## src/rtl/fpnew_result_boxer.sv

```systemverilog
// fpnew_result_boxer
//   Output stage for the FMA result path. Each accepted result is classified,
//   optionally canonicalized to the quiet NaN, NaN-boxed to 64 bits and held
//   in a 2-entry skid buffer. The outputs come straight from the head entry's
//   flops, and in_ready_o comes only from buffer state.
//
// Ports
//   clk_i         clock, rising edge
//   rst_ni        asynchronous active-low reset
//   flush_i       synchronous flush of both buffer entries
//   in_valid_i    upstream result valid
//   in_ready_o    stage can accept a result (no path from out_ready_i)
//   in_result_i   packed {sign, exponent, mantissa} in FpFormat
//   in_tag_i      sideband tag
//   out_valid_o   head entry valid
//   out_ready_i   consumer accepts the head entry
//   out_result_o  64-bit boxed result
//   out_class_o   {is_nan, is_snan, is_inf, is_zero} of the original input
//   out_tag_o     tag paired with out_result_o
//
// FpFormat follows the fpnew encoding:
//   0 FP32, 1 FP64, 2 FP16, 3 FP8, 4 FP16ALT.
module fpnew_result_boxer #(
  parameter int unsigned FpFormat = 0,
  parameter logic        NanBox   = 1'b1,
  parameter logic        CanonNaN = 1'b1,
  parameter int unsigned TagWidth = 4,
  localparam int unsigned EXP_BITS = (FpFormat == 1) ? 11 :
                                     (FpFormat == 2) ? 5  :
                                     (FpFormat == 3) ? 5  :
                                     (FpFormat == 4) ? 8  : 8,
  localparam int unsigned MAN_BITS = (FpFormat == 1) ? 52 :
                                     (FpFormat == 2) ? 10 :
                                     (FpFormat == 3) ? 2  :
                                     (FpFormat == 4) ? 7  : 23,
  localparam int unsigned WIDTH    = 1 + EXP_BITS + MAN_BITS
) (
  input  logic                clk_i,
  input  logic                rst_ni,
  input  logic                flush_i,
  input  logic                in_valid_i,
  output logic                in_ready_o,
  input  logic [WIDTH-1:0]    in_result_i,
  input  logic [TagWidth-1:0] in_tag_i,
  output logic                out_valid_o,
  input  logic                out_ready_i,
  output logic [63:0]         out_result_o,
  output logic [3:0]          out_class_o,
  output logic [TagWidth-1:0] out_tag_o
);

  logic [EXP_BITS-1:0] exponent;
  logic [MAN_BITS-1:0] mantissa;
  logic                exp_ones, man_zero;
  logic                is_nan, is_snan, is_inf, is_zero;
  logic [3:0]          in_class;
  logic [WIDTH-1:0]    payload;
  logic [63:0]         in_boxed;

  assign exponent = in_result_i[WIDTH-2 -: EXP_BITS];
  assign mantissa = in_result_i[MAN_BITS-1:0];
  assign exp_ones = &exponent;
  assign man_zero = ~|mantissa;

  assign is_nan   = exp_ones & ~man_zero;
  assign is_snan  = is_nan & ~mantissa[MAN_BITS-1];
  assign is_inf   = exp_ones & man_zero;
  assign is_zero  = (exponent == '0) & man_zero;
  assign in_class = {is_nan, is_snan, is_inf, is_zero};

  // Canonical quiet NaN: positive sign, all-ones exponent, only the quiet bit set.
  localparam logic [WIDTH-1:0] CANON_QNAN =
      {1'b0, {EXP_BITS{1'b1}}, 1'b1, {(MAN_BITS-1){1'b0}}};

  assign payload = (CanonNaN && is_nan) ? CANON_QNAN : in_result_i;

  // The boxed value is stored whole so that reset-cleared entries read as 0
  // even when NanBox would fill the upper bits with ones.
  if (WIDTH < 64) begin : g_box
    assign in_boxed = {{(64-WIDTH){NanBox}}, payload};
  end else begin : g_nobox
    assign in_boxed = payload;
  end

  logic                e0_valid, e1_valid;
  logic [63:0]         e0_result, e1_result;
  logic [3:0]          e0_class, e1_class;
  logic [TagWidth-1:0] e0_tag, e1_tag;
  logic                push, pop;

  assign in_ready_o   = ~e1_valid;
  assign out_valid_o  = e0_valid;
  assign out_result_o = e0_result;
  assign out_class_o  = e0_class;
  assign out_tag_o    = e0_tag;

  assign push = in_valid_i & in_ready_o;
  assign pop  = e0_valid & out_ready_i;

  always_ff @(posedge clk_i or negedge rst_ni) begin
    if (!rst_ni) begin
      e0_valid  <= 1'b0;
      e1_valid  <= 1'b0;
      e0_result <= '0;
      e1_result <= '0;
      e0_class  <= '0;
      e1_class  <= '0;
      e0_tag    <= '0;
      e1_tag    <= '0;
    end else if (flush_i) begin
      // Flush beats push; any pop this cycle was already seen by the consumer.
      e0_valid <= 1'b0;
      e1_valid <= 1'b0;
    end else if (e1_valid) begin
      // Full: no push can happen, only a shift down on pop.
      if (pop) begin
        e0_result <= e1_result;
        e0_class  <= e1_class;
        e0_tag    <= e1_tag;
        e1_valid  <= 1'b0;
      end
    end else if (e0_valid) begin
      if (push && pop) begin
        e0_result <= in_boxed;
        e0_class  <= in_class;
        e0_tag    <= in_tag_i;
      end else if (push) begin
        e1_result <= in_boxed;
        e1_class  <= in_class;
        e1_tag    <= in_tag_i;
        e1_valid  <= 1'b1;
      end else if (pop) begin
        e0_valid <= 1'b0;
      end
    end else if (push) begin
      e0_result <= in_boxed;
      e0_class  <= in_class;
      e0_tag    <= in_tag_i;
      e0_valid  <= 1'b1;
    end
  end

endmodule

```

## config.mk

```make
export PLATFORM = asap7
export DESIGN_NAME = fpnew_result_boxer
export DESIGN_NICKNAME = d
export VERILOG_FILES = /design/src/rtl/fpnew_result_boxer.sv
export SDC_FILE = /design/constraint.sdc
export NUM_CORES = 1
export LEC_CHECK = 0
export ABC_AREA = 1
export BUFFER_PORTS_ARGS = -buffer_cell BUFx2_ASAP7_75t_R
export CAP_MARGIN = 20
export CORE_ASPECT_RATIO = 2
export CORE_MARGIN = 1.5
export CORE_UTILIZATION = 41
export CORNER = TC
export CTS_CLUSTER_DIAMETER = 30
export DETAILED_ROUTE_END_ITERATION = 12
export GPL_TIMING_DRIVEN = 0
export HOLD_SLACK_MARGIN = 10.0
export PLACE_DENSITY = 0.62
export SETUP_SLACK_MARGIN = 10.0
export SLEW_MARGIN = 10
export SYNTH_ARGS = -nofsm -noshare
export SYNTH_HDL_FRONTEND = slang
export SYNTH_SLANG_ARGS = --single-unit
```

## constraint.sdc

```tcl
# times in ps, capacitances in fF
create_clock -name clk_i -period 590 [get_ports clk_i]
set_input_delay 29.5 -clock clk_i [delete_from_list [all_inputs] [get_ports clk_i]]
set_output_delay 29.5 -clock clk_i [all_outputs]
set_load 1 [all_outputs]
```

After elaboration in Yosys (flattened, before gate mapping)
Index checks and enable logic that the tools add are counted.
W data, S select, Z words.

word-level totals
  flip-flop bits (word level) = 115
  bits of input ports = 41
  output and inout port bits = 74
  word-level logic and storage cells = 56

cells by class
  equal/unequal tests = 3
  multiplexer cells = 27
  bitwise logic cells = 10
  reduce and logical (&&, ||, !) cells = 8

operators with widths
  operator              count
  $mux W64              5
  $mux W4               10
  $mux W32              1
  $reduce_or A23 Y1     1
  $mux W1               11
  $logic_not A8 Y1      1
  $reduce_and A8 Y1     1
  $and A1 B1 Y1         6
  $reduce_and A5 Y1     1
  $not A1 Y1            4
  $reduce_and A4 Y1     1
  $ne A3 B1 Y1 const B  1
  $reduce_bool A3 Y1    1
  $ne A2 B1 Y1 const B  1
  $ne A2 B2 Y1 const B  1
  $logic_and A1 B1 Y1   1
  $logic_not A1 Y1      1

Depth between registers and ports, before layout
Gate-level depths: netlist of run 1.

  depth in word-level cells = 7
  gate-level depth with buffers = 9
  depth with buffers taken out = 8

Worst setup path before layout of run 1
OpenSTA, ideal clock, no wires.

  path type = register -> register
  start = register e1_valid
  end = register e0_result[62], in the netlist out_result_o[62]
  library setup time = 26.9 ps
  data arrival time = 225.2 ps
  data required time = 563.1 ps
  slack = 337.8 ps
  cell stages (with the launch flop) = 9
  buffers on the path = 3
  clock period less this slack = 252.2 ps
  cells stage by stage = DFFASRHQNx1 -> BUFx4f -> INVx3 -> AO21x1 -> BUFx6f -> NAND2x2 -> BUFx3 -> AO21x1 -> OAI21x1

between the ends
  longest elaborated chain between the ends = 5
  elaborated cells between the ends (all ways) = 8
  those cells by class = eq/ne: 2; mux: 1; bitwise: 2; reduce/logical: 3

ends and longest elaborated chain
  what                                RTL line  source
  start, declared                     85        logic e0_valid, e1_valid;
  start signal, assigned              103       e1_valid <= 1'b0;
  start signal, assigned              113       e1_valid <= 1'b0;
  start signal, assigned              120       e1_valid <= 1'b0;
  $not A1 Y1 (no source line)         --
  $and A1 B1 Y1                       97        assign push = in_valid_i & in_ready_o;
  $logic_and A1 B1 Y1                 123       if (push && pop) begin
  $ne A3 B1 Y1 (no source line)       --
  $reduce_and A4 Y1 (no source line)  --
  end signal, assigned                117       e0_result <= e1_result;
  end signal, assigned                124       e0_result <= in_boxed;
  end signal, assigned                136       e0_result <= in_boxed;
  end, declared                       86        logic [63:0] e0_result, e1_result;

Several ways; a longest one is shown, not always the timed one.
A chain may end at the register's enable or synchronous reset.

==> impl_metrics.py, run 1 <==
metrics = {
    "placed_design": {
        "place.gp.congestion": 0.533,
        "dp_cells": 839,
        "port-buffer-count": 114,
        "dp_worst_setup_slack_ps": 313,
        "dp_hpwl_mm": 1.32,
    },
    "cts": {
        "htreeDepth": 3,
        "clock_path_buffers": 2,
        "clk_pin_slew_ps": 29,
        "worstSkewPairLatency_ps": 65,
        "root_buffer": "BUFx4",
        "clkSinkCount": 84,
        "cts_buffers": 9,
        "cts_setup_buffers": 0,
        "cts_tree": "built",
    },
    "setup_path": {
        "endpoint_kind": "output port",
        "timing.rr.start": "e1_valid",
        "crit_path_top_delay_cell": "INVx1",
        "slowest_delay_ps": 88,
        "r2r_slack_ps": 311,
        "path_cells": "INVx1, BUFx2, BUFx2",
        "cp_num_buf_inv": 3,
        "worst-path-stages": 3,
        "cpMostUsedCell": "BUFx2",
        "cp_data_required_time_ps": 561,
        "cp_top_family": "buffers and inverters",
        "critical_path_class": "flip-flop to output port",
        "ff2ff_path_depth": 8,
        "crit_arrival_ps": 289,
        "startpoint_type": "flip-flop",
        "worst_r2r_endpoint": "out_result_o[7]",
        "cp_max_fo": 32,
    },
    "logic_synthesis": {
        "yosys_warnings": 1,
        "synth_top_area_share": 0.466,
        "synthDistinctLibCells": 25,
        "syn_area_um2": 68.3,
        "syn_avg_cell_area_um2": 0.135,
        "yosysSeqAreaShare": 0.466,
        "netlist_top_cells_area": "DFFASRHQNx1 (47%), AO21x1 (11%), NAND2x1 (8.5%), NOR2x1 (5.9%), BUFx2 (5.2%)",
        "synth_simple_gate_area_share": 0.206,
        "synth_compound_gate_area_share": 0.224,
        "synth_comb_area_leader": "compound AO/OA/AOI/OAI gates",
        "netlist_instances": 506,
        "synth_adder_area_share": 0,
        "ys_ff_latch": 84,
        "synth-xor-area-share": 0,
        "synth.largest_area_cell": "DFFASRHQNx1",
    },
    "die": {
        "io_pins": 115,
        "die_w_um": 12.1,
        "rows": 67,
        "die_area_um2": 258,
        "start_util": 0.416,
        "die_y_um": 21.2,
        "core-area_um2": 164,
    },
    "layout": {
        "drive_gt1_frac": 0.391,
        "multi_input_area_um2": 29.3,
        "fin_cells": 935,
        "area_growth_pct": 35.1,
        "fillers": 939,
        "fin_util": 0.562,
        "nets": 837,
        "antenna_cells": 0,
        "register_area_um2": 31.8,
    },
    "pwr": {
        "combPwrFrac": 0.361,
        "leakage_nw": 62.6,
        "power.share.switching": 0.336,
        "vdd_ir_drop_max_mv": 1.39,
        "p_clk_frac": 0.201,
        "p_per_area_nw_per_um2": 5490,
        "seqPwrFrac": 0.438,
        "intPower_w": 0.000336,
        "p_switching_w": 0.000170,
    },
    "detailed_routing": {
        "drt-m2-wl_um": 549,
        "drtPass1Iterations": 3,
        "wl_m3_um": 964,
        "vias": 5293,
        "drtAntennaViolNets": 0,
        "dr.first_iter.drc_count": 78,
        "wirelength_mm": 1.70,
        "drc": 0,
        "wl_per_cell_um": 1.81,
        "post_drt_via_cell_ratio": 5.66,
        "wl_m4_um": 107,
    },
    "sta": {
        "timing.final.crit_period_ps": 319,
        "slew_headroom": 0.436,
        "setup_tns_ps": 0,
        "hold_viol": 0,
        "setup_viol": 0,
        "fin_crit_sh": 0.540,
        "tightest_slew_ps": 181,
        "worst_slack_ps": 271,
        "slew_viol_final": 0,
        "rsz0062_at_grt": "no",
        "finalClockSkew_ps": 4.11,
        "fmax_mhz": 3140,
    },
    "min_path": {
        "whs_path_depth": 4,
        "hp-start": "in_result_i[31]",
        "min_to": "e1_result[31]",
        "hold_class": "primary input to flip-flop",
    },
    "grt": {
        "grt_max_degree": 36,
        "grt_pass1_vias": 5437,
        "track_usage": 0.0813,
        "grt_pass1_wl_mm": 2.72,
        "gr-total-overflow": 0,
    },
    "outcome": {
        "status": "finished, final reports clean",
    },
    "flow_run": {
        "drv_cap": 0,
    },
}
## placed cells by master (no fill, tap or decap), types with 3 or more instances in the layout
cell type and instances:
AOI21x1 28, INVx3 3, AND3x1 8, BUFx3 10, DFFASRHQNx1 84, TIEHIx1 84, NAND2x1 66, AOI211x1 4
NOR2x1 46, INVx4 4, AND2x2 31, INVx1 48, OAI21x1 29, AO21x1 87, BUFx2 243, BUFx4 9
## power by group through the flow
stage / registers [W] / clock network [W] / logic (W)
after floorplan: 0.000223 / 0 / 0.000119
after global placement: 0.000226 / 0 / 0.000172
after detailed placement: 0.000226 / 0 / 0.000175
after CTS: 0.000222 / 0.000103 / 0.000185
after global routing: 0.000224 / 0.000108 / 0.000194
final: 0.000222 / 0.000102 / 0.000183
## cell type report
class                   count  share of cell area
well taps                 134              0.0424
tie cells                  84              0.0398
clock buffers              11              0.0130
multi-input cells         309               0.318
inverters                  51              0.0250
clock inverters             5             0.00458
flip-flops and latches     84               0.345
plain buffers              61              0.0514
repair buffers            196               0.160
## state kept, by name, summed over array words and instances (netlist names)
register	count
e1_result	33
out_result_o	33
e1_class	4
e1_tag	4
out_class_o	4
out_tag_o	4
e1_valid	1
out_valid_o	1
## cells in the mapped netlist, drive strengths merged
library cell,number
AOI211,4
NAND3,1
NAND2,67
AO21,87
BUF,61
OA21,2
TIEHI,1
AND2,32
NOR2,46
OA211,1
OR4,2
OR3,1
AND3,9
DFFASRHQN,84
INV,51
AOI21,28
OAI21,29
## metrics by stage
stage	hold WS (ps)	area [um^2]	power (W)
2_1_floorplan	8.34	71.9	0.000342
4_1_cts	13.1	92.2	0.000510
6_report	15.6	92.2	0.000506
3_3_place_gp	47.3	84.1	0.000397
3_5_place_dp	39.2	84.8	0.000402
5_1_grt	12.5	92.2	0.000525
## timing repair
item,4_1_cts,5_1_grt
hold buffers,80,0
endpoints found under the hold margin,136,0
gates resized for setup,0,0
## cells by family after synthesis
group | count (synthesis)
other | 1
buffers and inverters | 112
and+or+nand+nor | 158
DFF | 84
AOI/OAI and AO/OA | 151
## routing by layer
| metal | track usage | vias to the layer above | share of wire |
|---|---|---|---|
| M1 | - | 2075 | - |
| M2 | 0.147 | 2908 | 0.32 |
| M3 | 0.194 | 238 | 0.57 |
| M4 | 0.0193 | 72 | 0.063 |
| M5 | 0.0293 | 0 | 0.044 |
| M6 | 0 | 0 | 0 |
| M7 | 0 | - | 0 |
## worst max path at each step
stage,start,end
floorplan,e1_valid,out_result_o[62]
global placement,e1_valid,out_result_o[8]
detailed placement,e1_valid,out_result_o[7]
CTS,out_result_o[62],out_result_o[39]
global route,out_result_o[62],out_result_o[39]
finish,out_result_o[62],out_result_o[39]
## worst reg2reg max path: cells and delay by family (launching register included)
| family | cells | stage delay, ps |
|---|---|---|
| compound gates | 2 | 38 |
| buf+inv | 4 | 110 |
| flops | 1 | 64 |
| simple gates | 2 | 51 |
Note: power is estimated with default switching activity, not from simulation.
==> inputs of run 2 (changes only) <==
- clock period: 590 -> 330 ps (I/O delays scaled with it)
==> impl_metrics.py, run 2 (synthesis gave the netlist of run 1 again) <==
metrics = {
    "layout": {
        "fillers": 951,
        "antenna_cells": 0,
        "stdcell_area_um2": 94.9,
        "nets": 873,
        "final_cell_mix": "BUFx2 (279), AO21x1 (87), DFFASRHQNx1 (84), TIEHIx1 (84), NAND2x1 (66)",
        "drive_gt1_frac": 0.418,
        "area_growth_pct": 39.0,
        "final_common_cell": "BUFx2",
        "fin_util": 0.578,
    },
    "min_path": {
        "hold_class": "primary input to flip-flop",
        "hp-start": "in_result_i[18]",
    },
    "setup_path": {
        "crit_arrival_ps": 327,
        "critical_path_class": "flip-flop to flip-flop",
        "r2r_slack_ps": 50,
        "timing.rr.start": "e1_valid",
        "startpoint_type": "flip-flop",
        "endpoint_kind": "flip-flop",
        "cp_max_fo": 10,
        "startpoint": "e1_valid",
        "cp_data_required_time_ps": 378,
    },
    "pwr": {
        "vdd_ir_drop_max_mv": 2.52,
        "leakage_nw": 65.1,
        "p_per_area_nw_per_um2": 9750,
    },
    "placed_design": {
        "place.gp.congestion": 0.533,
        "dp_hpwl_mm": 1.32,
        "port-buffer-count": 114,
        "placed_area_um2": 84.8,
        "dp_worst_setup_slack_ps": 52.8,
    },
    "grt": {
        "track_usage": 0.0833,
        "grt_pass1_wl_mm": 2.79,
        "grt_pass1_vias": 5586,
        "gr-total-overflow": 0,
        "grt_max_degree": 36,
    },
    "die": {
        "io_pins": 115,
        "die_w_um": 12.1,
        "core-area_um2": 164,
        "die_area_um2": 258,
        "rows": 67,
        "die_y_um": 21.2,
        "start_util": 0.416,
    },
    "detailed_routing": {
        "wl_per_cell_um": 1.80,
        "wirelength_mm": 1.74,
        "drtAntennaViolNets": 0,
        "drtPass1Iterations": 3,
        "dr.first_iter.drc_count": 67,
        "drc": 0,
        "vias": 5549,
        "post_drt_via_cell_ratio": 5.71,
    },
    "outcome": {
        "status": "finished, final reports clean",
    },
    "sta": {
        "worst_hold_slack_ps": 13.0,
        "finalClockSkew_ps": 4.17,
        "slew_viol_final": 0,
        "slew_headroom": 0.646,
        "setup_viol": 0,
        "fin_crit_sh": 0.847,
        "rsz0062_at_grt": "no",
        "worst_slack_ps": 50.5,
        "timing.final.crit_period_ps": 280,
        "fmax_mhz": 3580,
        "setup_tns_ps": 0,
        "tightest_slew_ps": 113,
        "hold_viol": 0,
    },
    "flow_run": {
        "drv_cap": 0,
    },
    "cts": {
        "clkSinkCount": 84,
        "cts_tree": "built",
        "cts_setup_buffers": 0,
        "worstSkewPairLatency_ps": 66,
        "htreeDepth": 3,
        "clk_pin_slew_ps": 25,
        "clock_path_buffers": 2,
        "root_buffer": "BUFx4",
        "cts_buffers": 9,
    },
}
[run 2: area by class of cell]
class	instances	area, um^2	share of cell area
sequential	84	31.8	0.336
buffer	61	4.74	0.0500
clock buffer	11	1.20	0.0126
inverter	51	2.32	0.0244
multi-input combinational	309	29.3	0.309
timing repair buffer	232	17.4	0.184
tap	134	3.91	0.0412
tie	84	3.67	0.0387
clock inverter	5	0.423	0.00446
[run 2: path summary, 6_finish.rpt]
check                           cells past startpoint          endpoint
worst max-delay path                                8   out_result_o[5]
worst min-delay path                                5  out_result_o[18]
worst max register to register                      8   out_result_o[5]
worst min register to register                      1     e1_result[32]
max in group asynchronous                           6   out_result_o[7]
min in group asynchronous                           5  out_result_o[17]
[run 2: repair_timing]
action | 4_1_cts | 5_1_grt
resized for setup | 0 | 1
hold buffers | 115 | 1
setup endpoints to repair | 0 | 28
hold endpoints to repair | 161 | 1
[run 2: critical path, cell delays in order (launching register included)]
cell and delay [ps]:
DFFASRHQNx1 64, BUFx4f 28, INVx3 16, AO21x1 27
BUFx6f 22, NAND2x2 27, BUFx3 41, NAND2x1 18
OAI21x1 10
[run 2: through the flow]
step	total power, W	instances
5_1_grt	0.000959	971
4_1_cts	0.000931	970
2_1_floorplan	0.000611	589
3_5_place_dp	0.000718	839
3_3_place_gp	0.000710	837
6_report	0.000925	971
[run 2: metal layers]
| layer | wire length, um | global-route usage | share of wire | vias up |
|---|---|---|---|---|
| M4 | 119 | 0.0197 | 0.068 | 72 |
| M2 | 546 | 0.148 | 0.31 | 3060 |
| M6 | 0 | 0 | 0 | 0 |
| M7 | 0 | 0 | 0 | - |
| M3 | 1010 | 0.202 | 0.58 | 270 |
| M1 | - | - | - | 2147 |
| M5 | 69 | 0.0275 | 0.040 | 0 |
[run 2: report_power, final]
part	leakage [nW]	switching, W	internal, W
Clock	1.94	0.000111	0.0000718
Combinational	48.3	0.000159	0.000188
Sequential	14.9	0.0000409	0.000355
Total	65.1	0.000310	0.000615
==> inputs of run 3 (changes only) <==
- ABC_AREA: 1 -> 0
- PLACE_DENSITY: 0.62 -> 0.65
- clock period: 330 -> 255 ps (I/O delays scaled with it)
==> impl_metrics.py, run 3 <==
metrics = {
    "detailed_routing": {
        "drc": 0,
        "vias": 5537,
        "drtPass1Iterations": 4,
        "post_drt_via_cell_ratio": 6.03,
        "wirelength_mm": 1.85,
        "wl_per_cell_um": 2.01,
        "drtAntennaViolNets": 0,
        "dr.first_iter.drc_count": 161,
    },
    "sta": {
        "hold_viol": 0,
        "worst_slack_ps": -12.1,
        "worst_hold_slack_ps": 13.8,
        "rsz0062_at_grt": "yes",
        "setup_tns_ps": -266,
        "tightest_slew_ps": 80.8,
        "slew_viol_final": 0,
        "finalClockSkew_ps": 5.35,
        "fmax_mhz": 3740,
        "fin_crit_sh": 1.05,
        "setup_viol": 37,
        "timing.final.crit_period_ps": 267,
        "slew_headroom": 0.747,
    },
    "setup_path": {
        "slowest_delay_ps": 68,
        "cpMostUsedCell": "BUFx6f",
        "path_cells": "BUFx6f, NAND2x2, OA21x2, NOR3x2, BUFx6f, OA211x2, AOI21x1",
        "startpoint_type": "flip-flop",
        "endpoint_kind": "flip-flop",
        "crit_path_top_delay_cell": "DFFASRHQNx1",
        "critical_path_class": "flip-flop to flip-flop",
        "crit_arrival_ps": 314,
        "cp_max_fo": 6,
        "cp_data_required_time_ps": 302,
    },
    "die": {
        "core-area_um2": 155,
        "io_pins": 115,
        "die_area_um2": 247,
        "rows": 65,
        "die_w_um": 11.9,
        "die_y_um": 20.8,
        "start_util": 0.417,
    },
    "layout": {
        "antenna_cells": 0,
        "final_cell_mix": "BUFx2 (228), DFFASRHQNx1 (84), TIEHIx1 (84), OA21x2 (49), INVx1 (44)",
        "register_area_um2": 31.8,
        "drive_gt1_frac": 0.563,
        "area_growth_pct": 52.6,
        "fillers": 840,
        "nets": 826,
        "final_common_cell": "BUFx2",
        "multi_input_area_um2": 27.9,
    },
    "grt": {
        "track_usage": 0.0898,
        "gr-total-overflow": 0,
        "grt_max_degree": 42,
        "grt_pass1_vias": 5441,
        "grt_use_m3": 0.217,
        "grt_use_m4": 0.0205,
        "grt_pass1_wl_mm": 2.78,
        "busiest_layer": "M3",
        "grtUsagem2": 0.157,
    },
    "cts": {
        "cts_buffers": 9,
        "cts_tree": "built",
        "root_buffer": "BUFx4",
        "htreeDepth": 3,
        "clkSinkCount": 84,
        "worstSkewPairLatency_ps": 66,
        "clock_path_buffers": 2,
        "clk_pin_slew_ps": 29,
    },
    "pwr": {
        "p_per_area_nw_per_um2": 11500,
        "vdd_ir_drop_max_mv": 3.72,
        "leakage_nw": 88.6,
    },
    "logic_synthesis": {
        "yosys_warnings": 1,
        "synthDistinctLibCells": 29,
        "netlist_top_cells_area": "DFFASRHQNx1 (49%), NAND2x1 (8.6%), OA21x2 (7.7%), OA211x2 (6.7%), BUFx2 (6.3%)",
        "syn_avg_cell_area_um2": 0.145,
        "synthFlopType": "DFFASRHQNx1",
        "async_flop_share": 1.00,
        "synth.largest_area_cell": "DFFASRHQNx1",
        "ys_ff_latch": 84,
        "synth.most_common_cell": "DFFASRHQNx1",
        "yosys-top-cells-count": "DFFASRHQNx1 (84), NAND2x1 (64), BUFx2 (56), OA21x2 (49), INVx1 (46)",
        "syn_area_um2": 64.9,
        "netlist_instances": 446,
        "synth_top_area_share": 0.491,
        "yosysSeqAreaShare": 0.491,
    },
    "min_path": {
        "hold_class": "primary input to flip-flop",
    },
    "outcome": {
        "status": "finished, violations left",
        "violations": "negative setup slack",
    },
    "placed_design": {
        "dp_worst_setup_slack_ps": -31.7,
        "port-buffer-count": 114,
        "dp_hpwl_mm": 1.30,
        "place.gp.congestion": 0.522,
    },
    "flow_run": {
        "drv_cap": 0,
    },
}
## run 3: changes by cell type in the layout (fill, tap and decap cells not counted), moves of 27 or more
cell and delta:
AO21x1 -70, BUFx2 -51, OA21x2 +47, BUFx6f +37
OA211x2 +36, NOR2x1 -35, AND2x2 -29, NAND2x1 -27
## run 3: kinds of logic after synthesis
family	synth area share
simple gates	0.143
other cells	0.000674
flops	0.491
buf+inv	0.106
compound gates	0.260
## run 3: final timing paths
kind	to	slack, ps	start	cells past startpoint
max	out_tag_o[0]	-12	e1_valid	7
min	e1_result[17]	14	in_result_i[17]	4
max reg2reg	out_tag_o[0]	-12	e1_valid	7
min reg2reg	e1_class[0]	55	e1_class[0]	1
max in group asynchronous	out_result_o[24]	131	rst_ni	7
min in group asynchronous	out_result_o[1]	14	rst_ni	5
## run 3: area by class of cell
type | count | area share
plain buffers | 63 | 0.0769
tie cells | 84 | 0.0371
repair inverters | 2 | 0.00177
inverters | 46 | 0.0211
clock buffers | 12 | 0.0138
multi-input cells | 253 | 0.282
clock inverters | 3 | 0.00250
repair buffers | 242 | 0.205
well taps | 130 | 0.0383
flip-flops and latches | 84 | 0.322
## run 3: repair_timing
item                                    in CTS  in global routing
resized for setup                           51                 68
hold endpoints to repair                   120                  7
cloned                                       4                  3
pin swaps                                    8                  8
hold buffers                                98                  7
setup buffers                               13                  4
endpoints found under the setup margin     112                106
## run 3: routing by layer
metal,routed length [um],up-vias
M4,126,98
M6,0,0
M1,-,2057
M2,532,3022
M7,0,-
M5,90,0
M3,1100,360
## run 3: per-stage QoR
step / cells / area (um^2) / total power, W / util
6_report: 919 / 99.0 / 0.00114 / 0.637
5_1_grt: 919 / 99.0 / 0.00118 / 0.637
2_1_floorplan: 529 / 69.4 / 0.000747 / -
3_3_place_gp: 773 / 81.5 / 0.000842 / 0.525
3_5_place_dp: 775 / 82.3 / 0.000850 / 0.530
4_1_cts: 905 / 95.4 / 0.00114 / 0.614
## run 3: critical path: cells and delay by family, from the launching register on
kind	cells	cell delay, ps
flops	1	68
compound gates	3	84
simple gates	2	40
buf+inv	2	54
## run 3: power by group
group	internal [W]	switching, W
sequential	0.000472	0.0000654
clock	0.000102	0.000136
combinational	0.000209	0.000155
total	0.000784	0.000357
